--- src/rtl/micro_sequencer.sv ---
// Microprogram sequencer: five-phase cycle (T1/T3/T5), micro-PC and MIR load strobe; MICRO_BREAK_EN adds a UPC breakpoint freeze.
// Latency: UPC and the sequence latch update at the P4 edge (one branch delay slot); WAIT in P2 stretches T3, and a break holds P0 until UCONT.
module micro_sequencer #(
  parameter int UPCW = 12,
  parameter int STKD = 4,
  parameter int CNTW = 8
) (
  input  logic            clk,
  input  logic            MCL_n,
  input  logic [18:0]     ROM18_0,
  input  logic [15:0]     COND,
  input  logic [5:0]      IRDISP,
  input  logic            WAIT,
`ifdef MICRO_BREAK_EN
  input  logic [UPCW-1:0] BRKADR,
  input  logic            BRKENA,
  input  logic            UCONT,
  output logic            UBRK,
`endif
  output logic [UPCW-1:0] UPC,
  output logic            MIRKL,
  output logic            T1,
  output logic            T3,
  output logic            T5,
  output logic            ACTLOOP,
  output logic            STKERR
);

  localparam int SPW  = $clog2(STKD + 1);
  localparam int IDXW = $clog2(STKD);

  typedef enum logic [2:0] {P0, P1, P2, P3, P4} phase_e;
  typedef enum logic [2:0] {
    SQ_CONT, SQ_JMP, SQ_CJMP, SQ_CALL, SQ_RET, SQ_DISP, SQ_LDCNT, SQ_LOOP
  } sq_e;

  phase_e          phase_q, phase_d;
  logic [UPCW-1:0] upc_q, upc_d;
  sq_e             sq_q, sq_d;
  logic [3:0]      csel_q, csel_d;
  logic [11:0]     adr_q, adr_d;
  logic [UPCW-1:0] stk_q [STKD];
  logic [UPCW-1:0] stk_d [STKD];
  logic [SPW-1:0]  sp_q, sp_d;
  logic [CNTW-1:0] cnt_q, cnt_d;
  logic            act_q, act_d;
  logic            err_q, err_d;
`ifdef MICRO_BREAK_EN
  logic            brk_q, brk_d;
`endif

  logic [UPCW-1:0] upc_inc;
  logic [UPCW-1:0] adr_u;
  logic [IDXW-1:0] top_idx;
  logic [15:0]     cond_eff;
  logic            cond0_unused;

  assign upc_inc      = upc_q + UPCW'(1);
  assign adr_u        = UPCW'(adr_q);
  assign top_idx      = sp_q[IDXW-1:0] - IDXW'(1);
  // COND[0] is the "always" condition so CSEL=0 turns CJMP into JMP.
  assign cond_eff     = {COND[15:1], 1'b1};
  assign cond0_unused = COND[0];

  always_comb begin
    phase_d = phase_q;
    upc_d   = upc_q;
    sq_d    = sq_q;
    csel_d  = csel_q;
    adr_d   = adr_q;
    stk_d   = stk_q;
    sp_d    = sp_q;
    cnt_d   = cnt_q;
    act_d   = act_q;
    err_d   = err_q;
`ifdef MICRO_BREAK_EN
    brk_d   = brk_q;
    if (brk_q && UCONT) brk_d = 1'b0;
`endif

    unique case (phase_q)
`ifdef MICRO_BREAK_EN
      P0:      phase_d = (brk_q && !UCONT) ? P0 : P1;
`else
      P0:      phase_d = P1;
`endif
      P1:      phase_d = P2;
      P2:      phase_d = WAIT ? P2 : P3;
      P3:      phase_d = P4;
      P4:      phase_d = P0;
      default: phase_d = P0;
    endcase

    if (phase_q == P4) begin
      upc_d = upc_inc;
      act_d = 1'b0;
      case (sq_q)
        SQ_CONT: upc_d = upc_inc;
        SQ_JMP:  upc_d = adr_u;
        SQ_CJMP: if (cond_eff[csel_q]) upc_d = adr_u;
        SQ_CALL: begin
          upc_d = adr_u;
          if (sp_q == SPW'(STKD)) begin
            // Full stack: slide everything down, losing the oldest return address.
            for (int i = 0; i < STKD - 1; i++) stk_d[i] = stk_q[i+1];
            stk_d[STKD-1] = upc_inc;
            err_d         = 1'b1;
          end else begin
            stk_d[sp_q[IDXW-1:0]] = upc_inc;
            sp_d                  = sp_q + SPW'(1);
          end
        end
        SQ_RET: begin
          if (sp_q == '0) begin
            upc_d = '0;
            err_d = 1'b1;
          end else begin
            upc_d = stk_q[top_idx];
            sp_d  = sp_q - SPW'(1);
          end
        end
        SQ_DISP:  upc_d = UPCW'({adr_q[11:6], IRDISP});
        SQ_LDCNT: cnt_d = adr_q[CNTW-1:0];
        SQ_LOOP: begin
          if (cnt_q != '0) begin
            cnt_d = cnt_q - CNTW'(1);
            upc_d = adr_u;
            act_d = 1'b1;
          end
        end
      endcase

      sq_d   = sq_e'(ROM18_0[18:16]);
      csel_d = ROM18_0[15:12];
      adr_d  = ROM18_0[11:0];
`ifdef MICRO_BREAK_EN
      if (BRKENA && (upc_d == BRKADR)) brk_d = 1'b1;
`endif
    end
  end

  always_ff @(posedge clk) begin
    if (!MCL_n) begin
      phase_q <= P0;
      upc_q   <= '0;
      sq_q    <= SQ_CONT;
      csel_q  <= '0;
      adr_q   <= '0;
      for (int i = 0; i < STKD; i++) stk_q[i] <= '0;
      sp_q    <= '0;
      cnt_q   <= '0;
      act_q   <= 1'b0;
      err_q   <= 1'b0;
`ifdef MICRO_BREAK_EN
      brk_q   <= 1'b0;
`endif
    end else begin
      phase_q <= phase_d;
      upc_q   <= upc_d;
      sq_q    <= sq_d;
      csel_q  <= csel_d;
      adr_q   <= adr_d;
      stk_q   <= stk_d;
      sp_q    <= sp_d;
      cnt_q   <= cnt_d;
      act_q   <= act_d;
      err_q   <= err_d;
`ifdef MICRO_BREAK_EN
      brk_q   <= brk_d;
`endif
    end
  end

  assign T1      = (phase_q == P0);
  assign T3      = (phase_q == P2);
  assign T5      = (phase_q == P4);
  assign MIRKL   = (phase_q == P4);
  assign UPC     = upc_q;
  assign ACTLOOP = act_q;
  assign STKERR  = err_q;
`ifdef MICRO_BREAK_EN
  assign UBRK    = brk_q;
`endif

endmodule

--- config.mk ---
export PLATFORM = ihp-sg13g2
export DESIGN_NAME = micro_sequencer
export DESIGN_NICKNAME = d
export VERILOG_FILES = /design/src/rtl/micro_sequencer.sv
export SDC_FILE = /design/constraint.sdc
export NUM_CORES = 1
export LEC_CHECK = 0
export ABC_AREA = 1
export BUFFER_PORTS_ARGS = -buffer_cell sg13g2_buf_2
export CORE_UTILIZATION = 51
export CTS_BUF_LIST = sg13g2_buf_8
export DETAILED_ROUTE_END_ITERATION = 6
export PLACE_DENSITY_LB_ADDON = 0.1
export SYNTH_ARGS = -nofsm -noshare
export SYNTH_HDL_FRONTEND = slang
export SYNTH_SLANG_ARGS = --single-unit
--- constraint.sdc ---
create_clock -name clk -period 1.6 [get_ports clk]
set_input_delay 0.32 -clock clk [delete_from_list [all_inputs] [get_ports clk]]
set_output_delay 0.32 -clock clk [all_outputs]
set_load 0.01 [all_outputs]
--- ihp-sg13g2_excerpts/config.mk ---
# Excerpt of ihp-sg13g2/config.mk
# The design's config.mk overrides what is set with ?=.
export DONT_USE_CELLS += \
sg13g2_lgcp_1 \
sg13g2_sighold \
sg13g2_slgcp_1 \
sg13g2_dfrbp_2
export IO_PLACER_V ?= Metal2
export IO_PLACER_H ?= Metal3
export CORE_MARGIN ?= 17.5
export PLACE_DENSITY ?= 0.65
export MIN_ROUTING_LAYER    ?= Metal2
export MAX_ROUTING_LAYER    ?= Metal5
--- ihp-sg13g2_excerpts/tech.lef ---
# Excerpt of ihp-sg13g2/lef/sg13g2_tech.lef
LAYER Metal1
  TYPE ROUTING ;
  DIRECTION HORIZONTAL ;
  PITCH 0.42 ;
  WIDTH 0.16 ;
END Metal1
LAYER Metal2
  TYPE ROUTING ;
  DIRECTION VERTICAL ;
  PITCH 0.48 ;
  WIDTH 0.20 ;
END Metal2
LAYER Metal3
  TYPE ROUTING ;
  DIRECTION HORIZONTAL ;
  PITCH 0.42 ;
  WIDTH 0.20 ;
END Metal3
LAYER Metal4
  TYPE ROUTING ;
  DIRECTION VERTICAL ;
  PITCH 0.48 ;
  WIDTH 0.20 ;
END Metal4
LAYER Metal5
  TYPE ROUTING ;
  DIRECTION HORIZONTAL ;
  PITCH 0.42 ;
  WIDTH 0.20 ;
END Metal5
# Excerpt of ihp-sg13g2/lef/sg13g2_stdcell.lef
SITE CoreSite
  CLASS CORE ;
  SIZE 0.48 BY 3.78 ;
END CoreSite
--- ihp-sg13g2_excerpts/setRC.tcl ---
# Excerpt of ihp-sg13g2/setRC.tcl
# kohm/um and pF/um, for estimates until the routed wires are extracted.
set_layer_rc -layer Metal2 -resistance 2.53519E-03 -capacitance 1.69121E-04
set_layer_rc -layer Metal3 -resistance 1.54329E-03 -capacitance 1.82832E-04
set_layer_rc -layer Metal4 -resistance 6.31424E-04 -capacitance 1.66454E-04
set_layer_rc -layer Metal5 -resistance 6.84051E-04 -capacitance 8.57431E-05
set_wire_rc -signal -resistance 2.07259E-03 -capacitance 1.73072E-04
set_wire_rc -clock -resistance 2.48603E-03 -capacitance 1.44812E-04
--- ihp-sg13g2_excerpts/cells.lib ---
/* Parts of the Liberty data used for synthesis and timing (excerpt, values as in the source).
   Cells: for some kinds of gate, the type with the most instances after synthesis (run 1). Some
   cells of the worst setup path after synthesis (run 1) are included. Delay tables are given for
   some arcs of that path. The other tables are samples, cut to their first index points. Other
   cells, attributes and tables are omitted. */
/* ihp-sg13g2/lib/sg13g2_stdcell_typ_1p20V_25C.lib */
library (sg13g2_stdcell_typ_1p20V_25C) {
  delay_model : table_lookup;
  capacitive_load_unit (1,pf);
  leakage_power_unit : "1pW";
  time_unit : "1ns";
  voltage_unit : "1V";
  nom_temperature : 25;
  nom_voltage : 1.2;
  operating_conditions (sg13g2_stdcell_typ_1p20V_25C) {
    process : 1;
    temperature : 25;
    voltage : 1.2;
  }
  lu_table_template (TIMING_DELAY_7x7ds1) {
    variable_1 : input_net_transition;
    variable_2 : total_output_net_capacitance;
  }
  power_lut_template (passive_POWER_7x1ds1) {
    variable_1 : input_transition_time;
  }
  cell (sg13g2_a21oi_1) {
    area : 9.072;
    cell_leakage_power : 114.477;
    pin (Y) {
      direction : "output";
      function : "!((A1*A2)+B1)";
      max_capacitance : 0.3;
    }
    pin (A1) {
      direction : "input";
      capacitance : 0.00301392;
    }
    pin (A2) {
      direction : "input";
      capacitance : 0.00304949;
    }
    pin (B1) {
      direction : "input";
      capacitance : 0.00287829;
    }
  }
  cell (sg13g2_dfrbpq_1) {
    area : 48.9888;
    cell_leakage_power : 510.516;
    pin (Q) {
      direction : "output";
      function : "IQ";
      max_capacitance : 0.3;
      timing () {
        related_pin : "CLK";
        timing_sense : non_unate;
        timing_type : rising_edge;
        cell_rise (TIMING_DELAY_7x7ds1) {
          index_1 ("0.0186, 0.0966, 0.174, 0.3294, 0.6408, 1.263, 2.5074");
          index_2 ("0.001, 0.0234, 0.039, 0.0648, 0.108, 0.18, 0.3");
          values ( \
            "0.156312, 0.221556, 0.264872, 0.336742, 0.456284, 0.655461, 0.98727", \
            "0.193883, 0.259702, 0.303134, 0.374646, 0.494267, 0.693571, 1.02603", \
            "0.219552, 0.28525, 0.328671, 0.400172, 0.519756, 0.718981, 1.05283", \
            "0.258003, 0.323679, 0.367198, 0.438686, 0.558207, 0.75734, 1.0894", \
            "0.313349, 0.378983, 0.422406, 0.494019, 0.613563, 0.812697, 1.14462", \
            "0.389671, 0.455303, 0.498808, 0.570266, 0.689911, 0.889149, 1.22102", \
            "0.492522, 0.55849, 0.601935, 0.673454, 0.793027, 0.992345, 1.32417" \
          );
        }
      }
    }
    pin (CLK) {
      direction : "input";
      capacitance : 0.00276968;
      internal_power () {
        rise_power (passive_POWER_7x1ds1) {
          index_1 ("0.0186, 0.0966, 0.174");
          values ( \
            "0.0110468, 0.0106605, 0.0106869" \
          );
        }
      }
    }
    pin (D) {
      direction : "input";
      capacitance : 0.00141962;
    }
    pin (RESET_B) {
      direction : "input";
      capacitance : 0.00508666;
    }
    ff (IQ,IQN) {
      clear : "RESET_B'";
      clocked_on : "CLK";
      next_state : "D";
    }
  }
  cell (sg13g2_inv_1) {
    area : 5.4432;
    cell_leakage_power : 63.0032;
    pin (Y) {
      direction : "output";
      function : "!(A)";
      max_capacitance : 0.3;
    }
    pin (A) {
      direction : "input";
      capacitance : 0.00286745;
    }
  }
  cell (sg13g2_nand2_1) {
    area : 7.2576;
    cell_leakage_power : 81.2456;
    pin (Y) {
      direction : "output";
      function : "!(A*B)";
      max_capacitance : 0.3;
    }
    pin (A) {
      direction : "input";
      capacitance : 0.00288593;
    }
    pin (B) {
      direction : "input";
      capacitance : 0.00297812;
    }
  }
  cell (sg13g2_nand4_1) {
    area : 10.8864;
    pin (Y) {
      direction : "output";
      function : "!(A*B*C*D)";
      max_capacitance : 0.3;
      timing () {
        related_pin : "A";
        timing_sense : negative_unate;
        timing_type : combinational;
        cell_fall (TIMING_DELAY_7x7ds1) {
          index_1 ("0.0186, 0.0966, 0.174, 0.3294, 0.6408, 1.263, 2.5074");
          index_2 ("0.001, 0.0234, 0.039, 0.0648, 0.108, 0.18, 0.3");
          values ( \
            "0.0571422, 0.23621, 0.358715, 0.560983, 0.899797, 1.46363, 2.40448", \
            "0.0832838, 0.269501, 0.392465, 0.595222, 0.934148, 1.49842, 2.43911", \
            "0.101703, 0.302745, 0.426483, 0.629321, 0.968394, 1.53301, 2.47339", \
            "0.128065, 0.362824, 0.492718, 0.69756, 1.03638, 1.60097, 2.54196", \
            "0.166688, 0.458366, 0.607765, 0.829731, 1.17673, 1.74079, 2.68016", \
            "0.222943, 0.598115, 0.783269, 1.04512, 1.43144, 2.02012, 2.9652", \
            "0.306275, 0.798252, 1.03454, 1.36326, 1.83016, 2.50546, 3.51282" \
          );
        }
      }
    }
    pin (A) {
      direction : "input";
      capacitance : 0.00287103;
    }
    pin (B) {
      direction : "input";
      capacitance : 0.00301034;
    }
    pin (C) {
      direction : "input";
      capacitance : 0.00302907;
    }
    pin (D) {
      direction : "input";
      capacitance : 0.00299934;
    }
  }
  cell (sg13g2_o21ai_1) {
    area : 9.072;
    cell_leakage_power : 126.64;
    pin (Y) {
      direction : "output";
      function : "!((A1+A2)*B1)";
      max_capacitance : 0.3;
    }
    pin (A1) {
      direction : "input";
      capacitance : 0.00337155;
    }
    pin (A2) {
      direction : "input";
      capacitance : 0.0033406;
    }
    pin (B1) {
      direction : "input";
      capacitance : 0.00320963;
    }
  }
}
Use of the excerpt's cells after synthesis (run 1).
Cells by type: a21oi_1 (count 139, total area 1261.0 um2); dfrbpq_1 (count 95, total area 4653.9 um2); nand2_1 (count 93, total area 675.0 um2); o21ai_1 (count 91, total area 825.6 um2); inv_1 (count 67, total area 364.7 um2); nand4_1 (count 2, total area 21.8 um2); types not in the excerpt (24) (count 215, total area 1976.4 um2); all cells (count 702, total area 9778.4 um2).

Slew, load and delay along the worst setup path after synthesis (run 1). OpenSTA, ideal clock, no wires.

Kind: register to register. Launch clock arrival: 0.0000 ns.

Arcs: dfrbpq_1 (arc CLK to Q, transitions rise to rise, input transition 0.0000 ns, fanout 5, load capacitance 0.0274 pF, cell delay 0.2236 ns); nand2_2 (arc A to Y, transitions rise to fall, input transition 0.1192 ns, fanout 3, load capacitance 0.0133 pF, cell delay 0.0865 ns); nor3_2 (arc C to Y, transitions fall to rise, input transition 0.0673 ns, fanout 5, load capacitance 0.0140 pF, cell delay 0.1208 ns); nand4_1 (arc A to Y, transitions rise to fall, input transition 0.1284 ns, fanout 4, load capacitance 0.0158 pF, cell delay 0.2176 ns); nor3_2 (arc C to Y, transitions fall to rise, input transition 0.2131 ns, fanout 5, load capacitance 0.0147 pF, cell delay 0.1603 ns); nand3_1 (arc A to Y, transitions rise to fall, input transition 0.1515 ns, fanout 2, load capacitance 0.0110 pF, cell delay 0.1528 ns); nand2b_2 (arc B to Y, transitions fall to rise, input transition 0.1311 ns, fanout 5, load capacitance 0.0146 pF, cell delay 0.0728 ns); nand3_1 (arc A to Y, transitions rise to fall, input transition 0.0592 ns, fanout 1, load capacitance 0.0030 pF, cell delay 0.0702 ns); a21oi_1 (arc A1 to Y, transitions fall to rise, input transition 0.0570 ns, fanout 1, load capacitance 0.0014 pF, cell delay 0.0621 ns).

Arrival: 1.1667 ns. Data required time: 1.4763 ns. Path slack: 0.3096 ns.

==> results of run 1 <==
registers in the layout, summed over array words and instances (netlist names):
register  cells
ACTLOOP       1
STKERR        1
UPC          12
adr_q        12
cnt_q         8
csel_q        4
phase_q       3
sp_q          3
sq_q          3
stk_q        48
worst min-delay path by stage:
stage,from,end,slack [ns],depth (start not counted)
6_report,ROM18_0[4],adr_q[4],0.25,3
5_1_grt,ROM18_0[1],adr_q[1],0.25,3
4_1_cts,ROM18_0[4],adr_q[4],0.24,3
3_5_place_dp,phase_q[1],phase_q[2],0.29,2
3_3_place_gp,phase_q[0],phase_q[2],0.29,2
2_1_floorplan,stk_q[2],stk_q[2],0.28,2
Yosys cell counts (all sizes together), types with 3 or more instances:
cell / n / area (um^2)
nand3: 20 / 181.4
buf: 46 / 366.5
nor2: 45 / 337.5
dfrbpq: 95 / 4654
nand2: 97 / 718.5
a21oi: 140 / 1276
a22oi: 33 / 358.0
nor2b: 21 / 190.5
nand2b: 11 / 105.2
inv: 70 / 386.5
o21ai: 91 / 825.6
xnor2: 3 / 43.55
nor3: 17 / 183.3
critical path: cells and delay by family, from the launching register on:
| kind | cells | cell delay (ns) |
|---|---|---|
| AND/OR/NAND/NOR | 5 | 0.61 |
| buffers and inverters | 3 | 0.33 |
| AO/OA/AOI/OAI | 2 | 0.17 |
| flip-flops | 1 | 0.25 |
metal layers:
metal   global-route usage, %  vias to the layer above  wire, um
Metal2                  23.71                     2287     10730
Metal5                      0                        -         8
Metal1                      -                     2768         -
Metal4                      0                        2       678
Metal3                  13.49                      166      8303
area by class of cell:
class	count	area [um^2]	area share (%)
Clock buffer	17	401.0	3.440
Sequential cell	95	4654	39.92
Timing Repair Buffer	138	1138	9.759
Multi-Input combinational cell	490	4384	37.60
Tie cell	95	689.5	5.914
Inverter	70	386.5	3.315
Clock inverter	1	5.443	0.04669
power breakdown:
group,internal [mW],total [mW],switching (mW)
Combinational,0.0900,0.234,0.144
Clock,0.776,1.37,0.589
Sequential,3.26,3.28,0.0204
repair_timing:
action	4_1_cts	5_1_grt
gates resized for setup	0	5
hold buffers	0	0
setup buffers	0	5
endpoints found under the setup margin	0	35
logic make-up (layout without fill, tap and decap cells):
| logic type | count (synthesis) | in the layout | synth area share [%] |
|---|---|---|---|
| compound gates | 267 | 267 | 25.57 |
| xor+xnor | 5 | 5 | 0.7422 |
| buf+inv | 116 | 226 | 7.700 |
| flops | 95 | 95 | 47.59 |
| other cells | 1 | 95 | 0.07422 |
| simple gates | 218 | 218 | 18.31 |
stage by stage:
stage	cells	hold WS [ns]	setup TNS, ns
floorplan	796	0.2775	0
global placement	883	0.2941	0
detailed placement	883	0.2942	0
CTS	901	0.2432	0
global route	906	0.2488	-0.02774
finish	906	0.2546	0
==> results.yml, run 1 <==
yosys:
  synthCells: 702
  mappedNetlistArea_mm2: 0.009780
  ys_types: 30
  ys_seq_elements: 95
  synth_area_per_cell_um2: 13.93
  ys_seq_area_share_pct: 47.59
  synth_ff_type: "dfrbpq_1"
  yosysWarnings: 1
placed_design:
  post_dp_cell_area_mm2: 0.01118
  gp_congestion: 0.4920
  port_buffers: 60
  post-place-ws_ns: 0.09264
  hpwl_mm: 15.77
timing:
  max_freq_mhz: 677.6
  finalClockSkew_ns: 0.005226
  drv_fanout: 1
  finalHoldViolCount: 0
  tightestPinTransition_ns: 0.3523
  final.setup.worst_slack_ns: 0.1242
  min_period_ns: 1.476
  setup_violations: 0
  relSlewSlack_pct: 85.95
  slew_violations: 0
  fin_crit_sh_pct: 92.24
drt:
  wire_per_inst_um: 21.76
  postRouteAntennaNets: 0
  drc_errors: 0
  dr.pass1.iters: 4
  vias: 5223
  first_iter_violations: 226
  routed_wl_mm: 19.72
  avgViaCountPerCell: 5.765
finish:
  area_delta_synth_final_pct: 19.20
  diodes: 0
  fill_cells: 1055
  drive_above_1_share_pct: 11.70
  most-common-layout-cells: "139 x a21oi_1, 95 x dfrbpq_1, 95 x tiehi"
  final_common_cell: "a21oi_1"
  post-route-util_pct: 62.19
  final_area_mm2: 0.01166
  layout.nets: 951
clock_tree:
  cts_buffers: 17
  clock_latency_ns: 0.23
  htreeDepth: 4
  clk_root_buffer_cell: "buf_8"
  cts_sinks: 95
  max-clock-path-buffers: 2
  cts_tree: "done"
  path_clk_slew_ns: 0.03
grt:
  grt.total_usage_pct: 9.004
  antenna_found_initial: 0
  grt_pass1_vias: 5201
  grt_pass1_wl_mm: 32.54
  grt_max_degree: 17
  overflow: 0
critical_path:
  rr_worst_depth: 10
  required_ns: 1.70
  slowest_stage: "dfrbpq_1"
  timing.critical_path.from: "sq_q[2]"
  endpoint: "cnt_q[3]"
  worst-endpoint-arrival_ns: 1.58
  reg2reg_setup_slack_ns: 0.12
  timing.rr.end: "cnt_q[3]"
  start_kind: "register"
  cp_common_cell: "nand2_1"
  r2r_start: "sq_q[2]"
  end_kind: "register"
  critPathMaxFanout: 8
  slowest_delay_ns: 0.25
  worstPathCellList: "nand2_1, inv_1, nand2_1, nor3_2, nand3_1, nand2_1, inv_1, buf_1, o21ai_1, a21oi_1"
  crit_type: "reg2reg"
pwr:
  finalPower_mw: 4.879
  p_per_area_mw_per_mm2: 418.5
  ir_drop_mv: 26.17
  p_leak_nw: 480.8
job:
  cap_violations: 0
status:
  failed_checks: "fanout limit"
  outcome: "finished, violations left"
floorplanning:
  rows: 36
  tap_cells: 0
  io_pins: 62
  core-area_mm2: 0.01875
  initial_utilization_pct: 52.17
  die_h_um: 173.5
  dieArea_mm2: 0.03009
  fp.dieW_um: 173.5
min_path:
  hold_class: "in2reg"
(Power assumes the default switching activity.)
==> run 2, diff against run 1 <==
CORE_ASPECT_RATIO = 0.75   (was unset)
==> results.yml, run 2 (synthesis gave the netlist of run 1 again) <==
critical_path:
  critPathMaxFanout: 6
  crit_type: "reg2reg"
  rr_worst_depth: 10
  timing.rr.end: "UPC[0]"
  endpoint: "UPC[0]"
  r2r_start: "cnt_q[0]"
  end_kind: "register"
  reg2reg_setup_slack_ns: 0.10
  worst-endpoint-arrival_ns: 1.61
  required_ns: 1.72
  start_kind: "register"
  timing.critical_path.from: "cnt_q[0]"
floorplanning:
  initial_utilization_pct: 52.37
  die_h_um: 154.9
  dieArea_mm2: 0.03019
  io_pins: 62
  rows: 31
  fp.dieW_um: 194.9
  tap_cells: 0
  core-area_mm2: 0.01867
grt:
  grt_pass1_wl_mm: 32.69
  grt_pass1_vias: 5247
  grt_max_degree: 17
  antenna_found_initial: 0
  grt.total_usage_pct: 9.186
  overflow: 0
drt:
  avgViaCountPerCell: 5.844
  wire_per_inst_um: 22.79
  routed_wl_mm: 20.56
  postRouteAntennaNets: 0
  drc_errors: 0
  first_iter_violations: 385
  dr.pass1.iters: 4
  vias: 5271
timing:
  finalClockSkew_ns: 0.002897
  setup_violations: 0
  max_freq_mhz: 667.6
  fin_crit_sh_pct: 93.62
  holdWs_ns: 0.2516
  drv_fanout: 1
  finalHoldViolCount: 0
  tightestPinTransition_ns: 0.3483
  relSlewSlack_pct: 86.11
  min_period_ns: 1.498
  slew_violations: 0
  setup-tns-final_ns: 0
placed_design:
  gp_congestion: 0.5092
  hpwl_mm: 15.88
  post_dp_cell_area_mm2: 0.01116
  port_buffers: 60
clock_tree:
  max-clock-path-buffers: 2
  path_clk_slew_ns: 0.03
  cts_sinks: 95
  ctsHoldBuffers: 0
  cts_buffers: 17
  clock_latency_ns: 0.23
  cts_tree: "done"
  htreeDepth: 4
  clk_root_buffer_cell: "buf_8"
pwr:
  clkPwrFrac_pct: 27.9
  p_per_area_mw_per_mm2: 419.1
  power_frac_seq_pct: 67.2
  ir_drop_mv: 9.481
  p_sw_share_pct: 15.38
  power.switching_mw: 0.7500
  pwr-share-comb_pct: 4.9
  power.internal_mw: 4.127
  p_leak_nw: 485.2
status:
  outcome: "finished, violations left"
  failed_checks: "fanout limit"
finish:
  drive_above_1_share_pct: 12.20
  largest_reg_flops: 48
  layout.nets: 947
  diodes: 0
  most-common-layout-cells: "139 x a21oi_1, 95 x dfrbpq_1, 95 x tiehi"
  area_delta_synth_final_pct: 19.00
  final_common_cell: "a21oi_1"
  final_area_mm2: 0.01164
  regMostFlops: "stk_q"
min_path:
  hold_class: "in2reg"
job:
  cap_violations: 0
-- run 2: cell types whose count changed in the layout (fill, tap and decap cells not counted), sizes merged --
cell	before	now
buf	155	151
-- run 2: cell type report --
cell class / instances / area [um^2]
Multi-Input combinational cell: 490 / 4380
Inverter: 70 / 390.1
Clock inverter: 1 / 5.443
Sequential cell: 95 / 4654
Tie cell: 95 / 689.5
Timing Repair Buffer: 134 / 1118
Clock buffer: 17 / 401.0
Fill cell: 1026 / 7036
-- run 2: how the worst min path moves through the flow --
stage | startpoint | endpoint | depth (start not counted)
4_1_cts | ROM18_0[9] | adr_q[9] | 3
5_1_grt | ROM18_0[8] | adr_q[8] | 3
3_3_place_gp | stk_q[2] | stk_q[2] | 2
2_1_floorplan | stk_q[2] | stk_q[2] | 2
3_5_place_dp | stk_q[2] | stk_q[2] | 2
6_report | ROM18_0[9] | adr_q[9] | 3
-- run 2: metal layers --
metal	global-route usage (%)	wire, um	up-vias	part of all wire [%]
Metal2	22.91	10670	2347	52
Metal1	-	-	2757	-
Metal4	0.6769	964	0	4.7
Metal3	14.32	8928	167	43
Metal5	0	0	-	0
-- run 2: per-stage QoR --
stage	power, mW	util, %	setup slack [ns]	std cells
6_report	4.878	62.32	0.1021	902
5_1_grt	5.029	62.32	-0.03466	902
4_1_cts	4.903	61.92	0.08780	897
3_5_place_dp	3.539	59.75	0.1121	879
3_3_place_gp	3.533	59.75	0.1653	879
2_1_floorplan	3.446	-	0.3096	796
-- run 2: what timing repair did --
item / in CTS / in global routing
setup endpoints to repair: 0 / 25
setup buffers: 0 / 5
resized for setup: 0 / 6
-- run 2: power by group through the flow --
stage	clock network, mW	registers [mW]	logic, mW
floorplan	0	3.31	0.141
global placement	0	3.31	0.225
detailed placement	0	3.31	0.229
CTS	1.40	3.28	0.230
global route	1.48	3.28	0.270
finish	1.36	3.28	0.240
-- run 2: critical path, cell delays in order (launching register included) --
cell and delay [ns]:
dfrbpq_1 0.23, nor3_2 0.17, nand3_1 0.20, buf_1 0.13
nor3_2 0.12, nand2_1 0.10, a21oi_1 0.10, nand2_2 0.12
nand2_1 0.07, nor2b_1 0.12, nor2b_1 0.05
==> run 3, diff against run 2 <==
CORE_MARGIN = 25   (was unset)
TNS_END_PERCENT = 10   (was unset)
==> results.yml, run 3 (synthesis gave the netlist of run 1 again) <==
status:
  outcome: "finished, violations left"
  failed_checks: "fanout limit"
drt:
  dr.pass1.iters: 4
  postRouteAntennaNets: 0
  first_iter_violations: 377
  vias: 5198
  routed_wl_mm: 20.62
  metal2_length_mm: 10.95
  routed-wl-metal4_um: 569
  dr_wl_metal3_mm: 9.096
  drc_errors: 0
  avgViaCountPerCell: 5.737
  wire_per_inst_um: 22.76
finish:
  area_delta_synth_final_pct: 19.22
  fill_cells: 1010
  final_common_cell: "a21oi_1"
  largest_reg_flops: 48
  most-common-layout-cells: "139 x a21oi_1, 95 x tiehi, 94 x dfrbpq_1"
  drive_above_1_share_pct: 12.36
  layout.nets: 951
  regMostFlops: "stk_q"
  diodes: 0
  final_area_mm2: 0.01166
  post-route-util_pct: 62.44
critical_path:
  timing.critical_path.from: "UPC[1]"
  end_kind: "register"
  slowest_stage: "dfrbpq_1"
  endpoint: "stk_q[47]"
  worstPathCellList: "nand2_2, nor3_2, nand4_1, nor3_2, buf_1, nand4_1, buf_2, nand3_1, a21oi_1"
  worst-path-stages: 9
  required_ns: 1.71
  crit_type: "reg2reg"
  crit_family: "simple AND/OR/NAND/NOR gates"
  reg2reg_setup_slack_ns: 0.12
  critPathMaxFanout: 5
  start_kind: "register"
  timing.rr.end: "stk_q[47]"
  worst-endpoint-arrival_ns: 1.59
  crit_buf_inv: 2
  slowest_delay_ns: 0.24
  r2r_start: "UPC[1]"
  rr_worst_depth: 9
clock_tree:
  cts_sinks: 95
  cts_buffers: 17
  clock_latency_ns: 0.23
  htreeDepth: 4
  max-clock-path-buffers: 2
  path_clk_slew_ns: 0.03
  ctsHoldBuffers: 0
  cts_tree: "done"
  clk_root_buffer_cell: "buf_8"
pwr:
  ir_drop_mv: 5.577
  p_per_area_mw_per_mm2: 418.7
  p_leak_nw: 486.3
placed_design:
  post-place-ws_ns: 0.1120
  port_buffers: 60
  post_dp_cell_area_mm2: 0.01114
  gp_congestion: 0.5157
  hpwl_mm: 16.52
timing:
  finalHoldViolCount: 0
  final.setup.worst_slack_ns: 0.1181
  min_period_ns: 1.482
  slew_violations: 0
  finalClockSkew_ns: 0.003576
  relSlewSlack_pct: 87.75
  setup-tns-final_ns: 0
  rsz0062_at_grt: "true"
  tightestPinTransition_ns: 0.3071
  fin_crit_sh_pct: 92.62
  setup_violations: 0
  holdWs_ns: 0.2496
  drv_fanout: 1
  max_freq_mhz: 674.8
grt:
  grt_pass1_vias: 5214
  grt_max_degree: 17
  grt.total_usage_pct: 7.888
  grt_pass1_wl_mm: 33.51
  overflow: 0
  antenna_found_initial: 0
floorplanning:
  die_h_um: 169.9
  io_pins: 62
  initial_utilization_pct: 52.37
  dieArea_mm2: 0.03567
  tap_cells: 0
  core-area_mm2: 0.01867
  fp.dieW_um: 209.9
  rows: 31
min_path:
  hold_class: "in2reg"
job:
  cap_violations: 0
-- run 3: per-stage QoR --
step	power (mW)	cells
CTS	4.904	895
detailed placement	3.542	877
finish	4.881	906
global placement	3.534	877
floorplan	3.446	796
global route	5.033	906
-- run 3: timing repair --
action                                  CTS  global route
hold endpoints to repair                  0             0
endpoints found under the setup margin    0            33
setup buffers                             0            11
gates resized for setup                   0             9
-- run 3: power by group --
group	internal [mW]	switching [mW]
logic	0.0889	0.145
clock network	0.776	0.592
registers	3.26	0.0200
total	4.12	0.758
-- run 3: worst min path at each step --
stage                     startpoint    endpoint  slack, ns  cells past startpoint
after global placement    phase_q[0]  phase_q[2]       0.29                      2
after detailed placement    cnt_q[7]    cnt_q[7]       0.30                      2
after CTS                 ROM18_0[9]    adr_q[9]       0.23                      3
after floorplan             stk_q[2]    stk_q[2]       0.28                      2
final                     ROM18_0[9]    adr_q[9]       0.25                      3
after global routing      ROM18_0[9]    adr_q[9]       0.24                      3
-- run 3: area by class of cell --
| type | instances | area [um^2] | share of cell area [%] |
|---|---|---|---|
| Multi-Input combinational cell | 490 | 4376 | 37.54 |
| Clock inverter | 1 | 5.443 | 0.04669 |
| Tie cell | 95 | 689.5 | 5.913 |
| Clock buffer | 17 | 401.0 | 3.439 |
| Timing Repair Buffer | 138 | 1141 | 9.788 |
| Inverter | 70 | 390.1 | 3.346 |
| Sequential cell | 95 | 4656 | 39.93 |
-- run 3: metal layers --
metal	up-vias	GRT usage (%)	part of all wire, %
Metal2	2320	19.79	53
Metal4	0	0.01240	2.8
Metal3	122	12.59	44
Metal5	-	0	0
Metal1	2756	-	-
-- run 3: worst register-to-register path: stages (launching register included) --
cell	delay, ns
dfrbpq_1	0.24
nand2_2	0.10
nor3_2	0.11
nand4_1	0.21
nor3_2	0.20
buf_1	0.12
nand4_1	0.14
buf_2	0.13
nand3_1	0.05
a21oi_1	0.07
